### src/rtl/mips_pkg.sv
// Shared definitions for the MIPS single-cycle datapath and its program loader.
package mips_pkg;

    localparam int WORD_W         = 32;
    localparam int BYTES_PER_WORD = 4;
    localparam int BYTE_CNT_W     = $clog2(BYTES_PER_WORD);

    typedef enum logic [1:0] {
        IDLE,
        RECV,
        WRITE,
        DONE
    } loader_state_t;

endpackage

### src/rtl/imem_loader_word_packer.sv
// Big-endian byte packer: the first byte of a word ends up in the top byte.
// The first three bytes are held in a shift register. 'word' shows that
// register with the byte currently on byte_in appended, so when 'full' is
// high the byte being shifted in completes 'word' and the loader can
// register it on the same edge.
module word_packer
    import mips_pkg::*;
(
    input  logic              clk,
    input  logic              rst_n,
    input  logic              clr,
    input  logic              shift_en,
    input  logic [7:0]        byte_in,
    output logic [WORD_W-1:0] word,
    output logic              full
);

    localparam int HOLD_W = WORD_W - 8;

    logic [HOLD_W-1:0]     hold;
    logic [BYTE_CNT_W-1:0] cnt;

    // Shift in accepted bytes MSB-first and count them modulo the word size.
    always_ff @(posedge clk) begin
        // NOTE: non-blocking assignments so every flop samples pre-edge values.
        if (!rst_n || clr) begin
            hold <= '0;
            cnt  <= '0;
        end else if (shift_en) begin
            hold <= {hold[HOLD_W-9:0], byte_in};
            cnt  <= cnt + BYTE_CNT_W'(1);
        end
    end

    assign word = {hold, byte_in};
    assign full = (cnt == BYTE_CNT_W'(BYTES_PER_WORD - 1));

endmodule

### src/rtl/imem_loader.sv
// Program loader: streams bytes into instruction memory as big-endian words
// starting at address 0, and holds the CPU until the image is written.
module imem_loader
    import mips_pkg::*;
#(
    parameter int DEPTH = 256,
    parameter int CNT_W = 16
) (
    input  logic              clk,
    input  logic              rst_n,
    input  logic              start,
    input  logic [CNT_W-1:0]  word_count,
    input  logic [7:0]        byte_in,
    input  logic              byte_valid,
    output logic              byte_ready,
    output logic              mem_we,
    output logic [31:0]       mem_addr,
    output logic [WORD_W-1:0] mem_wdata,
    output logic              busy,
    output logic              done,
    output logic              err,
    output logic              cpu_hold
);

    loader_state_t     state;
    logic [CNT_W-1:0]  index;
    logic [CNT_W-1:0]  count;
    logic [CNT_W-1:0]  index_inc;
    logic [WORD_W-1:0] packed_word;
    logic              word_full;
    logic              take_byte;
    logic              start_ok;

    // byte_ready is a register that is only high in RECV, so a handshake
    // can only happen while collecting bytes.
    assign take_byte = byte_valid && byte_ready;
    assign start_ok  = start && ((state == IDLE) || (state == DONE));
    assign index_inc = index + CNT_W'(1);

    word_packer u_packer (
        .clk      (clk),
        .rst_n    (rst_n),
        .clr      (start_ok),
        .shift_en (take_byte),
        .byte_in  (byte_in),
        .word     (packed_word),
        .full     (word_full)
    );

    // Loader FSM with all outputs registered; mem_addr/mem_wdata only
    // change when a write is launched, so they hold outside WRITE.
    always_ff @(posedge clk) begin
        if (!rst_n) begin
            state      <= IDLE;
            index      <= '0;
            count      <= '0;
            byte_ready <= 1'b0;
            mem_we     <= 1'b0;
            mem_addr   <= '0;
            mem_wdata  <= '0;
            busy       <= 1'b0;
            done       <= 1'b0;
            err        <= 1'b0;
            cpu_hold   <= 1'b1;
        end else begin
            case (state)
                IDLE, DONE: begin
                    if (start) begin
                        index <= '0;
                        count <= word_count;
                        if (word_count == '0) begin
                            state    <= DONE;
                            done     <= 1'b1;
                            err      <= 1'b0;
                            cpu_hold <= 1'b0;
                        end else if (32'(word_count) > 32'(DEPTH)) begin
                            state    <= DONE;
                            done     <= 1'b1;
                            err      <= 1'b1;
                            cpu_hold <= 1'b1;
                        end else begin
                            state      <= RECV;
                            done       <= 1'b0;
                            err        <= 1'b0;
                            busy       <= 1'b1;
                            byte_ready <= 1'b1;
                            cpu_hold   <= 1'b1;
                        end
                    end
                end
                RECV: begin
                    if (take_byte && word_full) begin
                        state      <= WRITE;
                        byte_ready <= 1'b0;
                        mem_we     <= 1'b1;
                        mem_addr   <= 32'({index, 2'b00});
                        mem_wdata  <= packed_word;
                    end
                end
                WRITE: begin
                    mem_we <= 1'b0;
                    index  <= index_inc;
                    if (index_inc == count) begin
                        state    <= DONE;
                        busy     <= 1'b0;
                        done     <= 1'b1;
                        cpu_hold <= err;
                    end else begin
                        state      <= RECV;
                        byte_ready <= 1'b1;
                    end
                end
                default: state <= IDLE;
            endcase
        end
    end

endmodule

### config.mk
export PLATFORM = ihp-sg13g2
export DESIGN_NAME = imem_loader
export DESIGN_NICKNAME = d
export VERILOG_FILES = /design/src/rtl/mips_pkg.sv /design/src/rtl/imem_loader_word_packer.sv /design/src/rtl/imem_loader.sv
export SDC_FILE = /design/constraint.sdc
export NUM_CORES = 1
export LEC_CHECK = 0
export BUFFER_PORTS_ARGS = -buffer_cell sg13g2_buf_1
export CORE_ASPECT_RATIO = 0.9
export CORE_UTILIZATION = 61
export DETAILED_ROUTE_END_ITERATION = 10
export GPL_TIMING_DRIVEN = 0
export HOLD_SLACK_MARGIN = 0.12
export MAX_ROUTING_LAYER = Metal4
export PLACE_DENSITY = 0.87
export RECOVER_POWER = 100
export SLEW_MARGIN = 20
export SYNTH_ARGS = -nofsm -noshare
export SYNTH_HDL_FRONTEND = slang
export SYNTH_SLANG_ARGS = --single-unit
### constraint.sdc
create_clock -name clk -period 4.46 [get_ports clk]
set_input_delay 0.446 -clock clk [delete_from_list [all_inputs] [get_ports clk]]
set_output_delay 0.446 -clock clk [all_outputs]
set_load 0.005 [all_outputs]
# ---- Word-level counts from Yosys, hierarchy flattened
# Index checks and enable logic that the tools add are counted.
dict set report word_totals {
  reg_bits 114
  in_bits 28
  out_inout_bits 70
  word_cells 74
}
dict set report classes {
  n_addsub 2
  order_cmp 1
  eq_ne 11
  muxes 28
  reduce_logical 19
}
# cell count
set op_table {}
lappend op_table {{$pmux W16 S2} 1}
lappend op_table {{$add A16 B1 Y16 const B} 1}
lappend op_table {{$eq A16 B16 Y1} 1}
lappend op_table {{$gt A16 B9 Y1 const B} 1}
lappend op_table {{$logic_not A16 Y1} 1}
lappend op_table {{$mux W16} 1}
lappend op_table {{$mux W1} 15}
lappend op_table {{$ne A2 B2 Y1 const B} 6}
lappend op_table {{$mux W2} 5}
lappend op_table {{$reduce_and A2 Y1} 5}
lappend op_table {{$reduce_and A5 Y1} 2}
lappend op_table {{$pmux W1 S2} 4}
lappend op_table {{$eq A2 B2 Y1 const B} 3}
lappend op_table {{$pmux W2 S3} 1}
lappend op_table {{$reduce_bool A2 Y1} 2}
lappend op_table {{$logic_and A1 B1 Y1} 3}
lappend op_table {{$pmux W1 S3} 1}
lappend op_table {{$reduce_and A3 Y1} 1}
lappend op_table {{$add A2 B1 Y2 const B} 1}
lappend op_table {{$eq A2 B1 Y1 const B} 1}
lappend op_table {{$logic_not A2 Y1} 1}
lappend op_table {{$logic_or A1 B1 Y1} 2}
lappend op_table {{$reduce_or A2 Y1} 1}
lappend op_table {{$logic_not A1 Y1} 1}

# ---- Longest topological paths before layout
# Gate-level depths: netlist (run 1).
dict set report depth {
  ltp_word 5
  ltp_mapped 11
}

# ---- Modules after synthesis
# A second synthesis (run 1) with hierarchy kept.
dict set report unflattened {
  cells_unflattened 670
  hier_area_um2 11069.3
}
# mod n_inst cells_each area_per_inst_um2 seq_area_each_um2
set by_module_without_submodules {}
lappend by_module_without_submodules {imem_loader 1 547 8855.7 4311.0}
lappend by_module_without_submodules {word_packer 1 123 2213.6 1273.7}

# ---- Least setup slack after synthesis (run 1)
# No wires, ideal clock.
dict set report synth_timing {
  path_type {register -> register}
  start {register index[1]}
  end {register cpu_hold}
  arrival_time_ns 1.429
  required_time_ns 4.321
  setup_slack_ns 2.892
  stages_incl_launch_ff 11
  path_buffers 3
  synth_period_minus_slack_ns 1.568
  cell_sequence {dfrbpq_1 > buf_16 > and3_1 > buf_8 > nand2_2 > nor4_2 > xnor2_1 > a221oi_1 > or3_1 > buf_4 > a221oi_1}
}
dict set report synth_via {
  elab_chain_cells 4
}
# item line
set synth_lines {}
lappend synth_lines {{start: declaration} imem_loader.sv:26} ;# logic [CNT_W-1:0] index;
lappend synth_lines {{start signal: assignment} imem_loader.sv:102} ;# index <= index_inc;
lappend synth_lines {{$add A16 B1 Y16} imem_loader.sv:38} ;# assign index_inc = index + CNT_W'(1);
lappend synth_lines {{$eq A16 B16 Y1} imem_loader.sv:103} ;# if (index_inc == count) begin
lappend synth_lines {{$ne A2 B2 Y1 (no line)} -}
lappend synth_lines {{$reduce_and A3 Y1 (no line)} -}
lappend synth_lines {{end signal: assignment} imem_loader.sv:107} ;# cpu_hold <= err;
lappend synth_lines {{end: declaration} imem_loader.sv:22} ;# output logic cpu_hold
# Every way passes these cells.
# A chain may end at the register's enable or synchronous reset.

# ---- Worst setup path after layout (run 1)
dict set report layout_timing {
  start {register index[1]}
  end {register state[1]}
}
dict set report layout_via {
  elab_chain_cells 4
}
# item line
set layout_lines {}
lappend layout_lines {{$add A16 B1 Y16} imem_loader.sv:38}
lappend layout_lines {{$eq A16 B16 Y1} imem_loader.sv:103}
lappend layout_lines {{$mux W2} imem_loader.sv:103}
lappend layout_lines {{$pmux W2 S3} imem_loader.sv:66} ;# case (state)
lappend layout_lines {{end signal: assignment} imem_loader.sv:72} ;# state <= DONE;
lappend layout_lines {{end signal: assignment} imem_loader.sv:104} ;# state <= DONE;
lappend layout_lines {{end signal: assignment} imem_loader.sv:109} ;# state <= RECV;
lappend layout_lines {{end: declaration} imem_loader.sv:25} ;# loader_state_t state;
# Every way passes these cells.

==> reports/metrics.yaml, run 1 <==
die:
  io_pins: 98
  start_util_pct: 63.2
  fp-row-count: 32
  die_area_um2: 27700
  core_area_um2: 16700
  die_w_um: 173
  die_y_um: 160
  n_tap_cell: 0
yosys:
  synth_area_leaders: "dfrbpq_1, nand2_1, a21oi_1, buf_1, nor2_1"
  yosys-top-cells-count: "nand2_1, dfrbpq_1, a21oi_1"
  netlist-cell-type-count: 35
  yosysMostFrequentCell: "nand2_1"
  ys_seq_area_share_pct: 53.1
  synth_top_area_share_pct: 53.1
  syn_inst: 674
  synth_area_leader_cell: "dfrbpq_1"
  synth_ff_type: "dfrbpq_1"
  synth-seq-cells: 114
  avgSynthCellArea_um2: 15.6
  synth_warnings: 1
  synth_area_um2: 10500
grt:
  top_usage_layer: "Metal2"
  grt_use_metal2_pct: 27.0
  grtUsagemetal3_pct: 17.5
  grt.overflow.total: 0
  grtUsagemetal4_pct: 0.0489
  grt_usage_pct: 15.1
  grt_pass1_wl_mm: 35.6
  grt_pass1_vias: 5561
  grt_start_max_net_pins: 17
  antenna_found_initial: 0
timing:
  grt_setup_unrepaired: "false"
  setup_tns_ps: 0
  worst_slack_ps: 1580
  min_period_ps: 2880
  min_period_over_period_pct: 64.6
  skew_ps: 11.0
  slew_viol_final: 0
  drv_fanout: 1
  setup_violations: 0
  worst_pin_slew_ps: 693
  hold_violations: 0
  timing.fmax_mhz: 347
  slew_headroom_pct: 72.4
placement:
  gp_congestion: 0.674
  dp_slack_ps: 2330
  port_buffers: 79
  hpwl_mm: 16.9
cts:
  cts_tree: "built"
  cts_resized: 0
  postCtsHoldBufs: 0
  clkSinkCount: 114
  cts-root-buf: "buf_4"
  clockBufferDepth: 3
  h-tree-depth: 5
  cts_buffers: 49
  clk_pin_slew_ps: 40
  postCtsSetupRepairBufs: 0
  clk_latency_ps: 430
critical_path:
  r2r_slack_ps: 1580
  critPathBufInv: 4
  reg2reg_depth: 11
  slowest_stage: "nor4_1"
  r2r-start: "index[1]"
  path_class: "register to register"
  end_kind: "register"
  r2r_end: "state[1]"
  cp_cell_sequence: "dlygate4sd3_1 > buf_1 > and3_1 > buf_1 > nand2_1 > nor4_1 > xnor2_1 > a221oi_1 > or3_1 > buf_1 > a221oi_1"
  cp.depth: 11
  crit_fanout: 8
  crit_family: "simple AND/OR/NAND/NOR gates"
  timing.critical_path.to: "state[1]"
  crit_top_cell: "buf_1"
  worstPathRequired_ps: 4730
  crit_start: "index[1]"
  cp-start-kind: "register"
  arrival_ps: 3150
  max_stage_delay_ps: 610
power_and_ir_drop:
  irDropWorstVdd_v: 0.00974
  p_leak_nw: 285
  p_per_area_nw_per_um2: 181
min_path:
  hold_class: "input port to register"
drt:
  drt_iter0_markers: 275
  wl_mm: 22.0
  drc_errors: 0
  ant_nets: 0
  vias: 5368
  viasPerCell: 5.46
  firstDrtPassIters: 4
  wl_per_cell_um: 22.3
final_layout:
  nets: 1000
  fin_util_pct: 79.1
  insertedDiodeCount: 0
  multiInputGateArea_um2: 4170
  area_growth_pct: 25.2
  drive_gt1_share_pct: 6.50
  regArea_um2: 5580
  fill_cells: 704
flow_run:
  cap_violations: 0
run_status:
  outcome: "finished, violations left"
  violations: "max-fanout violations"
==> per-stage QoR <==
| step | hold slack [ps] | instance area, um^2 | instances | total power [mW] |
|---|---|---|---|---|
| floorplan | 273 | 11500 | 802 | 1.50 |
| global placement | 280 | 12000 | 881 | 1.52 |
| detailed placement | 289 | 12300 | 921 | 1.54 |
| CTS | 190 | 13300 | 984 | 2.39 |
| global route | 187 | 13200 | 984 | 2.47 |
| finish | 205 | 13200 | 984 | 2.39 |
==> routing by layer <==
layer,wire length [um],vias to the layer above
Metal1,-,2806
Metal2,11100,2396
Metal3,10100,166
Metal4,775,0
Metal5,0,-
==> registers in the layout, indices dropped and copies added (netlist names) <==
name	count
mem_wdata	32
byte_ready	1
u_packer.cnt	2
mem_we	1
state	2
done	1
err	1
busy	1
index	16
u_packer.hold	24
mem_addr	16
count	16
cpu_hold	1
==> final cells by class <==
type | count | share of cell area, %
flip-flops and latches | 114 | 42.4
multi-input cells | 475 | 31.6
tie cells | 130 | 7.16
repair buffers | 119 | 6.55
clock buffers | 49 | 6.50
plain buffers | 72 | 4.76
clock inverters | 14 | 0.578
inverters | 11 | 0.454
==> worst min-delay path, cell delays in order <==
cell and delay, ps:
buf_1 60, nand2_1 40, a21oi_1 50
==> cell usage in the layout, fill, tap and decap left out, types with 15 or more instances in the layout <==
cell and instances:
inv_1 25, tielo 16, a21oi_1 109, buf_8 19, o21ai_1 21, nand2_1 199
nor2_1 31, buf_4 38, xnor2_1 15, dfrbpq_1 114, tiehi 114, buf_1 176
==> how the worst min path moves through the flow <==
| stage | start | end | slack, ps | cells after the start |
|---|---|---|---|---|
| final | byte_in[3] | u_packer.hold[3] | 200 | 3 |
| after global routing | byte_in[2] | u_packer.hold[2] | 190 | 3 |
| after CTS | word_count[6] | count[6] | 190 | 3 |
| after detailed placement | mem_wdata[9] | mem_wdata[9] | 290 | 2 |
| after global placement | u_packer.hold[18] | mem_wdata[26] | 280 | 2 |
| after floorplan | u_packer.hold[16] | mem_wdata[24] | 270 | 2 |
==> logic make-up (layout without fill, tap and decap cells) <==
group	count (synthesis)	after routing	synth area share (%)
xor+xnor	18	18	2.48
other cells	2	130	0.138
buf+inv	83	265	7.05
compound gates	146	146	13.2
simple gates	309	309	23.8
mux	2	2	0.345
flops	114	114	53.1
==> power by group <==
group,switching [mW],internal [mW],total (mW)
clock network,0.322,0.541,0.863
logic,0.0782,0.0383,0.117
registers,0.00931,1.40,1.41
total,0.410,1.98,2.39
Note: power is estimated with default switching activity, not from simulation.
==> run 2: changes to the inputs <==
CORE_UTILIZATION = 51   (was 61)
PLACE_DENSITY = 0.77   (was 0.87)
clock period = 2.6 ns   (was 4.46 ns; I/O delays follow)
==> reports/metrics.yaml, run 2 (synthesized netlist as in run 1, its figures left out) <==
run_status:
  outcome: "finished, violations left"
  violations: "max-fanout violations"
die:
  start_util_pct: 52.8  # -10 points
  io_pins: 98  # unchanged
  die_w_um: 186  # +7.5%
  n_tap_cell: 0  # unchanged
  die_y_um: 171  # +7.3%
  fp-row-count: 35  # +9.4%
  core_area_um2: 19900  # +20%
  die_area_um2: 31900  # +15%
cts:
  cts_buffers: 49  # unchanged
  clk_pin_slew_ps: 20  # -20 ps
  h-tree-depth: 5  # unchanged
  cts_tree: "built"
  cts-root-buf: "buf_8"
  clk_latency_ps: 360  # -70 ps
  clkSinkCount: 114  # unchanged
  clockBufferDepth: 3  # unchanged
timing:
  timing.fmax_mhz: 458  # +32%
  min_period_ps: 2180  # -700 ps
  setup_violations: 0  # unchanged
  whs_ps: 184  # -20.4 ps
  setup_tns_ps: 0  # unchanged
  hold_violations: 0  # unchanged
  slew_headroom_pct: 85.5  # +13 points
  worst_slack_ps: 418  # -1160 ps
  min_period_over_period_pct: 83.9  # +19 points
  grt_setup_unrepaired: "false"
  worst_pin_slew_ps: 364  # -329 ps
  slew_viol_final: 0  # unchanged
  skew_ps: 6.21  # -4.83 ps
  drv_fanout: 1  # unchanged
critical_path:
  cp-start-kind: "register"
  timing.critical_path.to: "done"
  reg2reg_depth: 11  # unchanged
  end_kind: "register"
  r2r_end: "done"
  arrival_ps: 2380  # -770 ps
  r2r-start: "index[1]"
  worstPathRequired_ps: 2800  # -1930 ps
  crit_start: "index[1]"
  crit_fanout: 8  # unchanged
  path_class: "register to register"
  r2r_slack_ps: 420  # -1160 ps
final_layout:
  fin_cells: 1008  # +2.4%
  multiInputGateArea_um2: 4190  # +0.35%
  fill_cells: 915  # +30%
  regMostFlops: "mem_wdata"
  regArea_um2: 5580  # unchanged
  layout_commonest_cell: "nand2_1"
  drive_gt1_share_pct: 6.55  # +0.044 points
  nets: 1024  # +2.4%
  largest_reg_flops: 32  # unchanged
  insertedDiodeCount: 0  # unchanged
  final_cell_mix: "nand2_1, buf_1, dfrbpq_1, tiehi, a21oi_1"
  top_regs: "mem_wdata (32), u_packer.hold (24)"
  area_growth_pct: 35.5
power_and_ir_drop:
  irDropWorstVdd_v: 0.00491  # -50%
  p_per_area_nw_per_um2: 366  # +100%
  p_leak_nw: 446  # +57%
drt:
  vias: 5315  # -0.99%
  wl_per_cell_um: 22.3  # -0.23%
  wl_metal2_mm: 11.3  # +1.2%
  wl_metal4_um: 456  # -41%
  drt_iter0_markers: 280  # +1.8%
  wl_metal3_mm: 10.7  # +6.6%
  firstDrtPassIters: 4  # unchanged
  ant_nets: 0  # unchanged
  viasPerCell: 5.27  # -3.3%
  drc_errors: 0  # unchanged
  wl_mm: 22.5  # +2.2%
placement:
  hpwl_mm: 16.5  # -2.3%
  dp_slack_ps: 545  # -1780 ps
  gp_congestion: 0.632  # -6.2%
  port_buffers: 79  # unchanged
  dp.cells: 921  # unchanged
grt:
  antenna_found_initial: 0  # unchanged
  grt_pass1_vias: 5655  # +1.7%
  grt_pass1_wl_mm: 35.8  # +0.63%
  grt.overflow.total: 0  # unchanged
  grt_usage_pct: 13.3  # -1.7 points
  grt_start_max_net_pins: 17  # unchanged
flow_run:
  cap_violations: 0  # unchanged
min_path:
  whs_path_depth: 3  # unchanged
  hold_class: "input port to register"
run 2: cell count changes in the layout (fill, tap and decap cells not counted), sizes merged:
cell | previous run | this run
dlygate4sd3 | 1 | 24
buf | 239 | 240
run 2: per-stage QoR:
stage / area [um^2] / util (%) / power, mW
6_report: 14300 / 71.5 / 5.22
5_1_grt: 14300 / 71.5 / 5.35
2_1_floorplan: 11500 / - / 2.57
4_1_cts: 14300 / 71.6 / 5.21
3_3_place_gp: 12000 / 60.3 / 2.62
3_5_place_dp: 12300 / 61.8 / 2.64
run 2: critical path, cell delays in order, from the launching register on:
cell and delay [ps]:
dfrbpq_1 210, buf_16 90, buf_1 180, and3_1 170
buf_1 160, nand2_2 120, nor4_2 350, xnor2_1 160
a221oi_1 130, or3_1 170, buf_1 110, a221oi_1 170
run 2: timing repair:
item | 4_1_cts | 5_1_grt
hold buffers | 23 | 1
setup buffers | 0 | 0
hold endpoints to repair | 31 | 1
gates resized for setup | 0 | 0
run 2: worst min path at each step:
stage                            startpoint             to  slack, ps
after global placement    u_packer.hold[18]  mem_wdata[26]        280
final                                 rst_n            err        180
after CTS                     word_count[8]       count[8]        120
after floorplan           u_packer.hold[16]  mem_wdata[24]        270
after global routing                  rst_n      index[10]        190
after detailed placement  u_packer.hold[20]  mem_wdata[28]        290
run 2: area by class of cell:
cell class / count / area share, %
multi-input combinational: 475 / 29.3
sequential: 114 / 39.2
inverter: 11 / 0.420
clock inverter: 14 / 0.534
buffer: 72 / 4.59
timing repair buffer: 143 / 8.80
clock buffer: 49 / 10.5
tie: 130 / 6.61
run 2: power by group:
| part | total (mW) | internal (mW) | switching, mW |
|---|---|---|---|
| Combinational | 0.223 | 0.0853 | 0.137 |
| Sequential | 2.43 | 2.41 | 0.0165 |
| Clock | 2.57 | 1.83 | 0.732 |
| Total | 5.22 | 4.33 | 0.885 |
run 2: routing by layer:
layer   part of all wire [%]  vias to the layer above  global-route usage, %
Metal1                     -                     2852                      -
Metal2                    50                     2374                   22.7
Metal3                    48                       89                   16.5
Metal4                   2.0                        0                      0
Metal5                     0                        -                      -
